$ cat src/rtl/stream_demux_pkg.sv
// rtl/stream_demux_pkg.sv - shared types and helpers for the stream demultiplexer
// Contents:
//   state_e   : packet FSM states (IDLE, LOCKED, DROP)
//   sel_width : select width for a given channel count (never below 1)
package stream_demux_pkg;

    typedef enum logic [1:0] {
        IDLE   = 2'd0,
        LOCKED = 2'd1,
        DROP   = 2'd2
    } state_e;

    function automatic int sel_width(input int n);
        return (n <= 2) ? 1 : $clog2(n);
    endfunction

endpackage

$ cat src/rtl/stream_demux_slot.sv
// rtl/stream_demux_slot.sv - one-entry output register stage for a single channel
// Ports:
//   clk_i, reset_n      : clock, synchronous active-low reset
//   load, din, last_in  : load strobe with the beat payload and last flag
//   ready               : downstream consumer ready
//   valid, dout, last_out : registered beat presented to the consumer
module stream_demux_slot #(
    parameter int WIDTH = 8
) (
    input  logic             clk_i,
    input  logic             reset_n,
    input  logic             load,
    input  logic [WIDTH-1:0] din,
    input  logic             last_in,
    input  logic             ready,
    output logic             valid,
    output logic [WIDTH-1:0] dout,
    output logic             last_out
);

    logic             valid_q, valid_d;
    logic [WIDTH-1:0] data_q, data_d;
    logic             last_q, last_d;

    // A load in the same cycle as a drain wins, so the slot stays full.
    always_comb begin
        valid_d = valid_q;
        data_d  = data_q;
        last_d  = last_q;
        if (load) begin
            valid_d = 1'b1;
            data_d  = din;
            last_d  = last_in;
        end else if (ready) begin
            valid_d = 1'b0;
        end
    end

    always_ff @(posedge clk_i) begin
        if (!reset_n) begin
            valid_q <= 1'b0;
            data_q  <= '0;
            last_q  <= 1'b0;
        end else begin
            valid_q <= valid_d;
            data_q  <= data_d;
            last_q  <= last_d;
        end
    end

    assign valid    = valid_q;
    assign dout     = data_q;
    assign last_out = last_q;

endmodule

$ cat src/rtl/stream_demux.sv
// rtl/stream_demux.sv - registered 1-to-N stream demultiplexer with per-packet channel lock
// Ports:
//   clk_i, reset_n                         : clock, synchronous active-low reset
//   in_valid, in_ready, in_data, in_last   : shared producer stream
//   sel                                    : destination, sampled on the first beat of a packet
//   out_valid, out_ready, out_data, out_last : per-channel streams, channel k at [k*WIDTH +: WIDTH]
//   err_sel                                : one-cycle pulse after a first beat with sel >= N_OUT
module stream_demux
    import stream_demux_pkg::*;
#(
    parameter int  WIDTH = 8,
    parameter int  N_OUT = 2,
    localparam int SEL_W = sel_width(N_OUT)
) (
    input  logic                   clk_i,
    input  logic                   reset_n,
    input  logic                   in_valid,
    output logic                   in_ready,
    input  logic [WIDTH-1:0]       in_data,
    input  logic                   in_last,
    input  logic [SEL_W-1:0]       sel,
    output logic [N_OUT-1:0]       out_valid,
    input  logic [N_OUT-1:0]       out_ready,
    output logic [N_OUT*WIDTH-1:0] out_data,
    output logic [N_OUT-1:0]       out_last,
    output logic                   err_sel
);

    // Padded to a power of two so any sel value indexes a defined bit.
    localparam int          NPAD    = 1 << SEL_W;
    localparam logic [31:0] N_OUT_U = N_OUT;

    state_e           state_q, state_d;
    logic [SEL_W-1:0] lock_ch_q, lock_ch_d;
    logic             err_sel_q, err_sel_d;

    logic [NPAD-1:0]  free_pad;
    logic [SEL_W-1:0] ch;
    logic             sel_bad;
    logic             route;
    logic             accept;
    logic [N_OUT-1:0] load;

    // Ready mux and per-channel load strobes.
    always_comb begin
        free_pad              = '0;
        free_pad[N_OUT-1:0]   = ~out_valid | out_ready;
        sel_bad               = {{(32-SEL_W){1'b0}}, sel} >= N_OUT_U;
        ch                    = (state_q == LOCKED) ? lock_ch_q : sel;
        route                 = (state_q == LOCKED) || ((state_q == IDLE) && !sel_bad);

        in_ready = 1'b0;
        case (state_q)
            IDLE:    in_ready = sel_bad ? 1'b1 : free_pad[sel];
            LOCKED:  in_ready = free_pad[lock_ch_q];
            DROP:    in_ready = 1'b1;
            default: in_ready = 1'b0;
        endcase
        if (!reset_n) begin
            in_ready = 1'b0;
        end

        accept = in_valid && in_ready;

        load = '0;
        for (int k = 0; k < N_OUT; k++) begin
            load[k] = accept && route && (ch == SEL_W'(k));
        end
    end

    // Packet FSM: opens a packet on its first beat, closes it on the last.
    always_comb begin
        state_d   = state_q;
        lock_ch_d = lock_ch_q;
        err_sel_d = 1'b0;
        case (state_q)
            IDLE: begin
                if (accept) begin
                    if (sel_bad) begin
                        err_sel_d = 1'b1;
                        if (!in_last) begin
                            state_d = DROP;
                        end
                    end else if (!in_last) begin
                        state_d   = LOCKED;
                        lock_ch_d = sel;
                    end
                end
            end
            LOCKED, DROP: begin
                if (accept && in_last) begin
                    state_d = IDLE;
                end
            end
            default: state_d = IDLE;
        endcase
    end

    always_ff @(posedge clk_i) begin
        if (!reset_n) begin
            state_q   <= IDLE;
            lock_ch_q <= '0;
            err_sel_q <= 1'b0;
        end else begin
            state_q   <= state_d;
            lock_ch_q <= lock_ch_d;
            err_sel_q <= err_sel_d;
        end
    end

    assign err_sel = err_sel_q;

    for (genvar k = 0; k < N_OUT; k++) begin : g_slot
        stream_demux_slot #(
            .WIDTH (WIDTH)
        ) u_slot (
            .clk_i    (clk_i),
            .reset_n  (reset_n),
            .load     (load[k]),
            .din      (in_data),
            .last_in  (in_last),
            .ready    (out_ready[k]),
            .valid    (out_valid[k]),
            .dout     (out_data[k*WIDTH +: WIDTH]),
            .last_out (out_last[k])
        );
    end

endmodule

$ cat config.mk
export PLATFORM = ihp-sg13g2
export DESIGN_NAME = stream_demux
export DESIGN_NICKNAME = d
export VERILOG_FILES = /design/src/rtl/stream_demux_pkg.sv /design/src/rtl/stream_demux_slot.sv /design/src/rtl/stream_demux.sv
export SDC_FILE = /design/constraint.sdc
export NUM_CORES = 1
export LEC_CHECK = 0
export BUFFER_PORTS_ARGS = -buffer_cell sg13g2_buf_2
export CORE_ASPECT_RATIO = 1.1
export CORE_MARGIN = 25
export CORE_UTILIZATION = 25
export DETAILED_ROUTE_END_ITERATION = 8
export GPL_TIMING_DRIVEN = 0
export PLACE_DENSITY = 0.5
export SLEW_MARGIN = 20
export SYNTH_ARGS = -nofsm -noshare
export SYNTH_HDL_FRONTEND = slang
export SYNTH_SLANG_ARGS = --single-unit
$ cat constraint.sdc
create_clock -name clk_i -period 3.1 [get_ports clk_i]
set_clock_uncertainty 0.2 [all_clocks]
set_input_delay 0.31 -clock clk_i [delete_from_list [all_inputs] [get_ports clk_i]]
set_output_delay 0.31 -clock clk_i [all_outputs]
set_load 0.005 [all_outputs]
* Yosys cells after proc, flatten, opt, wreduce, memory -nomap -nowiden
Cells that the tools add are included.
** Word-level totals
- Memories :: 0
- ROM bits :: 0
- Bits in registers :: 23
- Bits in writable memories :: 0
- Output and inout bits :: 22
- Latch bits :: 0
** Cells by class
- Shift operators :: 0
- Div/mod/pow operators :: 0
- Bitwise operators :: 4
- $add $sub $neg :: 0
- $mul :: 0
- Equality and inequality tests :: 5
- $lt $le $gt $ge :: 2
- Reduce and logical (&&, ||, !) cells :: 12
- Mux-type cells :: 15
** Operators with widths (count)
- $mux 1 :: 10
- $mux 2 :: 3
- $ne 2x2->1 const B :: 3
- $reduce_and 3->1 :: 2
- $logic_and 1x1->1 :: 5
- $lt 1x2->1 const B :: 2
- $pmux 2 s2 :: 1
- $reduce_bool 2->1 :: 2
- $pmux 1 s3 :: 1
- $eq 2x1->1 const B :: 1
- $eq 2x2->1 const B :: 1
- $logic_not 2->1 :: 1
- $not 1->1 :: 2
- $not 2->2 :: 1
- $or 2x2->2 :: 1
- $reduce_or 2->1 :: 1
- $logic_or 1x1->1 :: 1

* Depth between registers and ports, before layout
Gate-level depths: netlist (run 1).
- Word-level depth :: 10
- Mapped depth :: 5
- Gate-level depth less buffers :: 4

* Hierarchy
A second synthesis (run 1) with hierarchy kept.
** Unflattened totals
- Cells, all modules :: 110
- Area, all modules :: 2170.0 µm²
** By module, submodules not included
- stream_demux_slot :: cells an instance 44, instances 2, area each 929.0 µm²
- stream_demux :: cells an instance 22, instances 1, area each 312.1 µm²

* Worst setup path before layout (run 1)
OpenSTA, ideal clock, no wires.
- Kind :: input-to-reg
- Start point :: in sel
- End point :: reg g_slot[1].u_slot.data_q[0]
- Data arrival time :: 928 ps
- Data required time :: 2783 ps
- Setup slack :: 1855 ps
- Stages :: 5
- Buffers on the path :: 1
- Path through :: mux2_2 and4_1 buf_4 mux2_1 and2_1
** Between the ends
- Word-level cells in the longest chain between the ends :: 7
- Elaborated cells on any way between the ends :: 8
** Ends and longest elaborated chain
- from (decl) :: line stream_demux.sv:21 : input logic [SEL_W-1:0] sel,
- $mux 1 (not written as such) (2 in series) :: line stream_demux.sv:54 : IDLE: in_ready = sel_bad ? 1'b1 : free_pad[sel];
- $pmux 1 s3 :: line stream_demux.sv:53 : case (state_q)
- $mux 1 :: line stream_demux.sv:59 : if (!reset_n) begin
- $logic_and 1x1->1 :: line stream_demux.sv:63 : accept = in_valid && in_ready;
- $logic_and 1x1->1 :: line stream_demux.sv:67 : load[k] = accept && route && (ch == SEL_W'(k));
- $logic_and 1x1->1 (*) :: line stream_demux.sv:67
- to (signal assigned) :: line stream_demux_slot.sv:46 : data_q <= data_d;
- to (decl) :: line stream_demux_slot.sv:22 : logic [WIDTH-1:0] data_q, data_d;
Every way passes the cells marked *; elsewhere a longest branch is shown, timed or not. The select of a mux whose other input is x is not followed.
A chain may end at the register's enable or synchronous reset.

* Worst setup path in the final report (run 1)
- Start point :: reg state_q[0]
- End point :: reg g_slot[1].u_slot.data_q[2]
** Between the ends
- Word-level cells in the longest chain between the ends :: 6
- Elaborated cells on any way between the ends :: 10
** Ends and longest elaborated chain
- from (decl) :: line stream_demux.sv:33 : state_e state_q, state_d;
- from (signal assigned) :: line stream_demux.sv:105 : state_q <= state_d;
- $eq 2x2->1 (tied with other cells) :: line stream_demux.sv:53
- $pmux 1 s3 :: line stream_demux.sv:53
- $mux 1 :: line stream_demux.sv:59
- $logic_and 1x1->1 :: line stream_demux.sv:63
- $logic_and 1x1->1 :: line stream_demux.sv:67
- $logic_and 1x1->1 (*) :: line stream_demux.sv:67
Every way passes the cells marked *; elsewhere a longest branch is shown, timed or not.

==> results of run 1 <==
cell families after synthesis:
logic type | count (synthesis)
AOI/OAI and AO/OA | 15
DFF | 22
and+or+nand+nor | 42
muxes | 10
buffers and inverters | 13
other | 2
how the worst min path moves through the flow:
stage	start	slack (ns)	endpoint
2_1_floorplan	g_slot[1].u_slot.last_out	0.07	g_slot[1].u_slot.last_out
5_1_grt	in_data[4]	0.08	g_slot[0].u_slot.dout[4]
4_1_cts	in_data[4]	0.09	g_slot[0].u_slot.dout[4]
3_3_place_gp	g_slot[1].u_slot.last_out	0.09	g_slot[1].u_slot.last_out
6_report	in_data[4]	0.1	g_slot[0].u_slot.dout[4]
3_5_place_dp	g_slot[1].u_slot.last_out	0.09	g_slot[1].u_slot.last_out
cells in the final DEF (no fill, tap or decap), types with 2 or more instances in the layout:
| master | instances |
|---|---|
| mux2_1 | 9 |
| tiehi | 22 |
| buf_2 | 37 |
| dfrbpq_1 | 22 |
| o21ai_1 | 2 |
| nor3_1 | 2 |
| and2_1 | 10 |
| nand2_1 | 22 |
| a21oi_1 | 13 |
| buf_1 | 12 |
| buf_4 | 6 |
| inv_1 | 5 |
critical path, cell delays in order (launching register included):
cell	delay (ns)
dfrbpq_1	0.21
mux2_2	0.20
and4_1	0.17
buf_4	0.10
buf_1	0.21
mux2_1	0.21
and2_1	0.08
flip-flops by register name, indices dropped and copies added (netlist names):
| name | flops |
|---|---|
| g_slot.u_slot.dout | 16 |
| lock_ch_q | 1 |
| state_q | 1 |
| g_slot.u_slot.valid | 2 |
| g_slot.u_slot.last_out | 2 |
final cells by class:
class | instances | area, µm²
Buffer | 10 | 83.5
Clock buffer | 5 | 72.6
Clock inverter | 2 | 10.9
Fill cell | 485 | 4630
Inverter | 3 | 16.3
Multi-Input combinational cell | 67 | 680
Sequential cell | 22 | 1080
Tie cell | 23 | 167
Timing Repair Buffer | 40 | 354
routing by layer:
layer | global-route usage [%] | wire [µm] | up-vias
Metal5 | 0 | 0 | -
Metal1 | - | - | 468
Metal4 | 0 | 73 | 0
Metal3 | 4.48 | 1620 | 6
Metal2 | 9.53 | 2620 | 348
report_power, final:
group	total (mW)	internal, mW	switching (mW)
clock	0.127	0.0615	0.0658
combinational	0.0508	0.0252	0.0256
sequential	0.400	0.397	0.00349
total	0.579	0.484	0.0948
==> results.toml, run 1 <==
[setup_path]
startpoint = "state_q[0]"
reg2regPathDepth = 6
endpoint = "g_slot[1].u_slot.dout[2]"
timing.rr.end = "g_slot[1].u_slot.dout[2]"
critPathRequiredTime_ns = 2.98
reg2reg_slack_ns = 1.60
cp-end-kind = "flop"
cp.arrival_ns = 1.37
crit_fanout = 8
start_kind = "flop"
crit_type = "flop to flop"
reg2reg_from = "state_q[0]"

[timing]
worstMarginPinSlew_ns = 0.307
finalMaxSlewViolations = 0
finalHoldViolations = 0
period_share_pct = 48.3
setup_tns_ns = 0
max_freq_mhz = 668
finalSetupViolations = 0
slew-limit-headroom_pct = 87.8
period_needed_ns = 1.50
rsz0062_at_grt = "no"
drv_fanout = 0
fin_ws_ns = 1.60
hold_ws_ns = 0.0965

[synthesis]
synth_top_area_cell = "dfrbpq_1"
synth_top_area_share_pct = 57.6
synth_compound_area_share_pct = 7.27
ys_top_cells_by_area = "dfrbpq_1 58%, mux2_1 8.7%, nand2_1 8.5%"
ys.flop_type = "dfrbpq_1"
seq_area_frac_synth_pct = 57.6
syn-cell-area_um2 = 1870
yosys.area_share.simple_pct = 19.3
synth_warnings = 1
ys_ff_latch = 22
synth.avg_cell_area_um2 = 18.0
syn_inst = 104
synth-xor-area-share_pct = 0
yosysUniqueCellTypes = 22
yosys-mux-area-fraction_pct = 9.79
synth_comb_area_leader = "simple AND/OR/NAND/NOR gates"
ys_top_cells_by_count = "22 x dfrbpq_1, 22 x nand2_1, 13 x a21oi_1"

[drt]
firstDrtPassIters = 4
drt-wirelength-per-cell_um = 25.1
drt_iter0_markers = 43
ant_nets = 0
drc = 0
dr_total_vias = 822
routed_wl_mm = 4.31
viasPerCell = 4.78

[clock_network]
cts_sinks = 22
cts.path.max_buffers = 2
clk_pin_slew_ns = 0.05
clock_latency_ns = 0.19
h-tree-depth = 2
cts_buffers = 5
cts_setup_buffers = 0
cts-root-buf = "buf_4"
cts_resized = 0
cts_tree = "built"
postCtsHoldBufs = 0

[place]
portBuffers = 35
dp.cells = 165
placed_cell_area_um2 = 2380
dpl_worst_slack_ns = 1.50
gp_congestion = 0.485
dp_hpwl_mm = 3.54

[layout]
diodes = 0
fin_nets = 187
fin_area_um2 = 2460
drive_gt1_share_pct = 27.3
stdcell_count = 172
synthToLayoutAreaGrowth_pct = 31.5
fin_util_pct = 34.7

[die]
die_y_um = 141
dieWidth_um = 133
rows = 23
io_pins = 37
die_area_um2 = 18700
start_util_pct = 26.4
core_area_um2 = 7090
taps = 0

[pwr]
cellLeakagePower_nw = 295
ir_drop_uv = 1040
total_power_mw = 0.579
power_density_nw_per_um2 = 235

[global_routing]
grt_max_degree = 9
grt_pass1_wl_mm = 6.39
grt_pass1_vias = 900
antenna_found_initial = 0
grt_overflow_total = 0
grt_use_total_pct = 3.35

[worst_hold_path]
whs_path_depth = 3
hold_class = "input pin to flop"

[run]
cap_violations = 0

[run_status]
status = "completed"
Power figures use the tool's default switching activity.
==> inputs of run 2 (changes only) <==
--- a/config.mk
+++ b/config.mk
@@ -5,13 +5,14 @@
 export SDC_FILE = /design/constraint.sdc
 export NUM_CORES = 1
 export LEC_CHECK = 0
+export ABC_AREA = 1
 export BUFFER_PORTS_ARGS = -buffer_cell sg13g2_buf_2
 export CORE_ASPECT_RATIO = 1.1
 export CORE_MARGIN = 25
 export CORE_UTILIZATION = 25
 export DETAILED_ROUTE_END_ITERATION = 8
 export GPL_TIMING_DRIVEN = 0
-export PLACE_DENSITY = 0.5
+export PLACE_DENSITY = 0.49
 export SLEW_MARGIN = 20
 export SYNTH_ARGS = -nofsm -noshare
 export SYNTH_HDL_FRONTEND = slang
==> constraint.sdc (replaced) <==
create_clock -name clk_i -period 1.5 [get_ports clk_i]
set_clock_uncertainty 0.2 [all_clocks]
set_input_delay 0.15 -clock clk_i [delete_from_list [all_inputs] [get_ports clk_i]]
set_output_delay 0.15 -clock clk_i [all_outputs]
set_load 0.005 [all_outputs]
==> run 2 against run 1 <==
  * Critical path type is now input pin to flop
  * Global-route usage about the same
  * Worst hold slack got worse by 0.071 ns
  * Highest routed layer unchanged
  * Register-to-register slack lost 1.4 ns
  * Non-clock buffer count grew 15
==> results.toml, run 2 <==
[synthesis]
syn_inst = 137
yosysUniqueCellTypes = 16
ys_top_cells_by_count = "26 x inv_1, 22 x dfrbpq_1, 16 x nand2_1"
synth-xor-area-share_pct = 0
syn-cell-area_um2 = 1980
seq_area_frac_synth_pct = 54.3
synth_top_area_cell = "dfrbpq_1"
synth_top_area_share_pct = 54.3
synth.avg_cell_area_um2 = 14.5
synth_most_common_cell = "inv_1"
yosys-mux-area-fraction_pct = 0
synth_comb_area_leader = "simple AND/OR/NAND/NOR gates"
ys.flop_type = "dfrbpq_1"
synth_warnings = 1
ys_top_cells_by_area = "dfrbpq_1 54%, inv_1 7.1%, nand2_1 5.9%"
synth_compound_area_share_pct = 9.60
ys_ff_latch = 22
yosys.area_share.simple_pct = 24.5

[layout]
stdcell_count = 220
fin_nets = 235
synthToLayoutAreaGrowth_pct = 41.0
largest_register_ffs = 16
diodes = 0
layout_commonest_cell = "buf_2"
most-common-layout-cells = "39 x buf_2, 28 x inv_1, 22 x tiehi, 21 x dfrbpq_1, 16 x nand2_1"
drive_gt1_share_pct = 22.7

[pwr]
cellLeakagePower_nw = 313
ir_drop_uv = 6340
power_density_nw_per_um2 = 445

[setup_path]
crit_slowest_cell = "dlygate4sd3_1"
critPathRequiredTime_ns = 1.37
reg2reg_slack_ns = 0.16
critPathBufInv = 5
reg2reg_from = "state_q[0]"
crit_chain = "dlygate4sd3_1, buf_2, inv_1, nand2_1, nor2_1, nor3_2, buf_2, buf_2, nand2_1, a21oi_1"
path_depth = 10
critical_path.max_stage_delay_ns = 0.35
crit_family = "buffers and inverters"
cp-end-kind = "flop"
cp_common_cell = "buf_2"
cp.arrival_ns = 1.22
reg2regPathDepth = 10
crit_type = "input pin to flop"
start_kind = "input pin"
crit_fanout = 8
timing.rr.end = "state_q[0]"

[place]
dp_hpwl_mm = 3.54
gp_congestion = 0.515
dp.cells = 200
portBuffers = 35

[clock_network]
cts_tree = "built"
cts_sinks = 22
cts_buffers = 5
clk_pin_slew_ns = 0.05
clock_latency_ns = 0.19
cts.path.max_buffers = 2
h-tree-depth = 2
cts-root-buf = "buf_4"

[die]
dieWidth_um = 135
die_y_um = 143
rows = 24
io_pins = 37
start_util_pct = 25.9
die_area_um2 = 19400
taps = 0
core_area_um2 = 7660

[worst_hold_path]
min_to = "g_slot[0].u_slot.dout[5]"
min_from = "reset_n"
whs_path_depth = 4
hold_class = "input pin to flop"

[timing]
finalHoldViolations = 0
worstMarginPinSlew_ns = 0.166
max_freq_mhz = 739
finalMaxSlewViolations = 0
rsz0062_at_grt = "no"
drv_fanout = 0
finalSetupViolations = 0
period_share_pct = 90.2
hold_ws_ns = 0.0259
slew-limit-headroom_pct = 93.4
period_needed_ns = 1.35
setup_tns_ns = 0

[drt]
drt-wirelength-per-cell_um = 19.6
drt_iter0_markers = 26
firstDrtPassIters = 3
viasPerCell = 4.52
ant_nets = 0
dr_total_vias = 994
routed_wl_mm = 4.31
drc = 0

[run_status]
status = "completed"

[global_routing]
grt_pass1_wl_mm = 6.65
grt_overflow_total = 0
grt_max_degree = 9
grt_pass1_vias = 1104
grt_use_total_pct = 3.31
antenna_found_initial = 0

[run]
cap_violations = 0
run 2: cell types whose count changed after synthesis, moves of 2 or more:
cell,previous run,this run
inv_1,3,26
and2_1,10,0
nand2b_1,1,11
nand3_1,0,10
mux2_1,9,0
nor2b_1,1,10
o21ai_1,2,9
nand2_1,22,16
nand2_2,0,3
nor2_1,1,4
buf_1,7,9
nor3_1,2,0
run 2: worst max path at each step:
stage            startpoint                        to  slack (ns)
3_3_place_gp     state_q[0]  g_slot[0].u_slot.dout[5]        0.17
3_5_place_dp     state_q[0]  g_slot[1].u_slot.dout[6]        0.06
4_1_cts          state_q[0]  g_slot[1].u_slot.dout[6]        0.04
6_report       out_ready[0]                state_q[0]        0.15
5_1_grt          state_q[0]  g_slot[0].u_slot.dout[1]        0.03
2_1_floorplan    state_q[0]  g_slot[0].u_slot.dout[0]        0.36
run 2: final cells by class:
| type | instances | area, µm² |
|---|---|---|
| fillers | 524 | 4870 |
| repair buffers | 55 | 575 |
| multi-input cells | 77 | 677 |
| clock buffers | 5 | 72.6 |
| tie cells | 23 | 167 |
| inverters | 26 | 142 |
| clock inverters | 2 | 10.9 |
| plain buffers | 10 | 74.4 |
| flip-flops and latches | 22 | 1080 |
run 2: what timing repair did:
action                     4_1_cts  5_1_grt
setup endpoints to repair        0       17
setup buffers                    0        2
hold buffers                    11        0
hold endpoints to repair        11        0
resized for setup                0        6
run 2: routing by layer:
layer | wire length [µm] | vias to the layer above | GRT usage [%]
Metal4 | 6 | 0 | 0
Metal5 | 0 | - | 0
Metal3 | 1930 | 2 | 5.22
Metal1 | - | 578 | -
Metal2 | 2370 | 414 | 8.40
run 2: through the flow:
step	power, mW	instance area [µm²]	worst slack, ns	util [%]
after floorplan	0.914	2140	0.358	-
after global placement	0.967	2450	0.166	32.0
after detailed placement	0.972	2510	0.0612	32.7
after CTS	1.25	2770	0.0425	36.1
after global routing	1.30	2800	0.0295	36.5
final	1.24	2800	0.148	36.5
run 2: worst min-delay path: stages:
cell	delay, ns
buf_2	0.07
buf_1	0.09
nand2_1	0.05
nor2b_1	0.03
run 2: power breakdown:
group | internal [mW] | switching (mW) | total [mW]
logic | 0.0761 | 0.0651 | 0.141
clock network | 0.127 | 0.137 | 0.264
registers | 0.830 | 0.00847 | 0.838
total | 1.03 | 0.211 | 1.24
run 2: logic make-up after synthesis:
family                 count (synthesis)
AND/OR/NAND/NOR                       56
buffers and inverters                 36
flip-flops                            22
AO/OA/AOI/OAI                         21
other                                  2
==> inputs of run 3 (changes only) <==
--- a/config.mk
+++ b/config.mk
@@ -5,14 +5,14 @@
 export SDC_FILE = /design/constraint.sdc
 export NUM_CORES = 1
 export LEC_CHECK = 0
-export ABC_AREA = 1
 export BUFFER_PORTS_ARGS = -buffer_cell sg13g2_buf_2
 export CORE_ASPECT_RATIO = 1.1
 export CORE_MARGIN = 25
 export CORE_UTILIZATION = 25
 export DETAILED_ROUTE_END_ITERATION = 8
 export GPL_TIMING_DRIVEN = 0
-export PLACE_DENSITY = 0.49
+export HOLD_SLACK_MARGIN = 0.03
+export PLACE_DENSITY = 0.5
 export SLEW_MARGIN = 20
 export SYNTH_ARGS = -nofsm -noshare
 export SYNTH_HDL_FRONTEND = slang
==> run 3 against run 2 <==
  * Non-clock buffer count fell by 3
  * Count of clock-buffer cells in the layout did not move
  * Maximum frequency fell by 7.3%
  * Die area fell by 3.6%
  * Cell count fell by 16%
  * Global-route usage rose by 0.10 points
  * Worst setup slack got worse by 0.11 ns
  * Clock power barely moved
  * Sequential power fell by 1%
  * Critical path depth fell by 2
  * Worst hold slack improved by 0.025 ns
  * Utilization rose by 1.1 points
==> results.toml, run 3 (synthesis results as in run 1) <==
[run_status]
status = "completed"

[timing]
period_needed_ns = 1.46
finalSetupViolations = 0
rsz0062_at_grt = "no"
hold_ws_ns = 0.0513
period_share_pct = 97.3
max_freq_mhz = 685
slew-limit-headroom_pct = 87.9
finalMaxSlewViolations = 0
worstMarginPinSlew_ns = 0.304
drv_fanout = 0
setup_tns_ns = 0
fin_ws_ns = 0.0409
finalHoldViolations = 0

[layout]
synthToLayoutAreaGrowth_pct = 42.4
stdcell_count = 184
diodes = 0
largest_register_ffs = 16
fin_nets = 199
most-common-layout-cells = "39 x buf_2, 22 x nand2_1, 22 x dfrbpq_1, 22 x tiehi, 13 x a21oi_1"
layout_commonest_cell = "buf_2"
drive_gt1_share_pct = 27.2

[pwr]
clkPwrFrac_pct = 21.7
power_frac_seq_pct = 68.1
cellLeakagePower_nw = 288
power_density_nw_per_um2 = 456
internal_power_mw = 1.02
power_frac_comb_pct = 10.3
total_power_mw = 1.22
ir_drop_uv = 2120
p_switching_mw = 0.199
switching_share_pct = 16.3

[global_routing]
grt_pass1_wl_mm = 6.62
grt_use_total_pct = 3.41
grt_pass1_vias = 952
grt_max_degree = 9
grt_overflow_total = 0
antenna_found_initial = 0

[setup_path]
crit_fanout = 8
start_kind = "input pin"
cp.arrival_ns = 1.34
critPathRequiredTime_ns = 1.38
reg2reg_slack_ns = 0.09
crit_type = "input pin to flop"
critical_path.max_stage_delay_ns = 0.36
crit_chain = "buf_2, dlygate4sd3_1, nand2b_2, and4_1, buf_4, buf_2, o21ai_1, mux2_1"
cp_common_cell = "buf_2"
crit_slowest_cell = "dlygate4sd3_1"
crit_family = "buffers and inverters"
critPathBufInv = 4
cp-end-kind = "flop"

[clock_network]
clk_pin_slew_ns = 0.05
cts_tree = "built"
cts.path.max_buffers = 2
h-tree-depth = 2
clock_latency_ns = 0.19
cts-root-buf = "buf_4"
cts_buffers = 5
cts_setup_buffers = 0
cts_sinks = 22

[place]
dp_hpwl_mm = 3.54
dpl_worst_slack_ns = 0.0178
dp.cells = 165
portBuffers = 35
gp_congestion = 0.485

[die]
dieWidth_um = 133
die_area_um2 = 18700
die_y_um = 141
start_util_pct = 26.4
taps = 0
io_pins = 37
core_area_um2 = 7090
rows = 23

[drt]
dr_total_vias = 868
firstDrtPassIters = 4
viasPerCell = 4.72
drt-wirelength-per-cell_um = 23.9
drc = 0
drt_iter0_markers = 44
ant_nets = 0
routed_wl_mm = 4.40

[worst_hold_path]
hold_class = "input pin to flop"

[run]
cap_violations = 0
==> run 3: cell count changes in the layout (fill, tap and decap cells not counted), moves of 2 or more <==
cell / delta
nor3_1: +2
nor2b_1: -9
nand2_2: -3
nand2_1: +6
nor2_1: -3
nand3_1: -10
o21ai_1: -7
inv_1: -23
buf_1: -4
mux2_1: +9
and2_1: +10
nand2b_1: -11
==> run 3: area by class of cell <==
type	instances	area (µm²)
plain buffers	10	83.5
fillers	467	4430
multi-input cells	67	686
tie cells	23	167
clock buffers	5	72.6
inverters	3	16.3
repair buffers	52	553
flip-flops and latches	22	1080
clock inverters	2	10.9
==> run 3: path summary, 6_finish.rpt <==
kind                          endpoint  depth (start not counted)                      start
min reg2reg  g_slot[1].u_slot.last_out                          2  g_slot[1].u_slot.last_out
max reg2reg                  lock_ch_q                          6                 state_q[0]
max                          lock_ch_q                          8               out_ready[1]
min           g_slot[1].u_slot.dout[0]                          3                    reset_n
==> run 3: stage by stage <==
step                instance area [µm²]  util [%]
floorplan                          2020         -
global placement                   2340      33.0
detailed placement                 2380      33.5
CTS                                2660      37.5
global route                       2670      37.6
finish                             2670      37.6
==> run 3: power by group through the flow <==
stage          clock (mW)  sequential, mW  combinational [mW]
3_5_place_dp            0           0.838               0.106
2_1_floorplan           0           0.837              0.0564
6_report            0.263           0.828               0.125
5_1_grt             0.299           0.828               0.140
4_1_cts             0.275           0.827               0.127
3_3_place_gp            0           0.837               0.100
==> run 3: metal layers <==
layer | up-vias | track usage (%) | routed length [µm]
Metal1 | 492 | - | -
Metal5 | - | 0 | 0
Metal3 | 6 | 4.60 | 1640
Metal2 | 370 | 9.68 | 2690
Metal4 | 0 | 0 | 73
==> run 3: worst reg2reg max path: stages, from the launching register on <==
cell and delay [ns]:
dfrbpq_1 0.22, mux2_2 0.24, and4_1 0.11, buf_4 0.08, buf_2 0.14, o21ai_1 0.13
mux2_1 0.19
==> run 3: repair_timing <==
action	CTS	global route
setup endpoints to repair	4	3
resized for setup	1	2
hold buffers	12	0
pin swaps	0	0
endpoints found under the hold margin	17	0
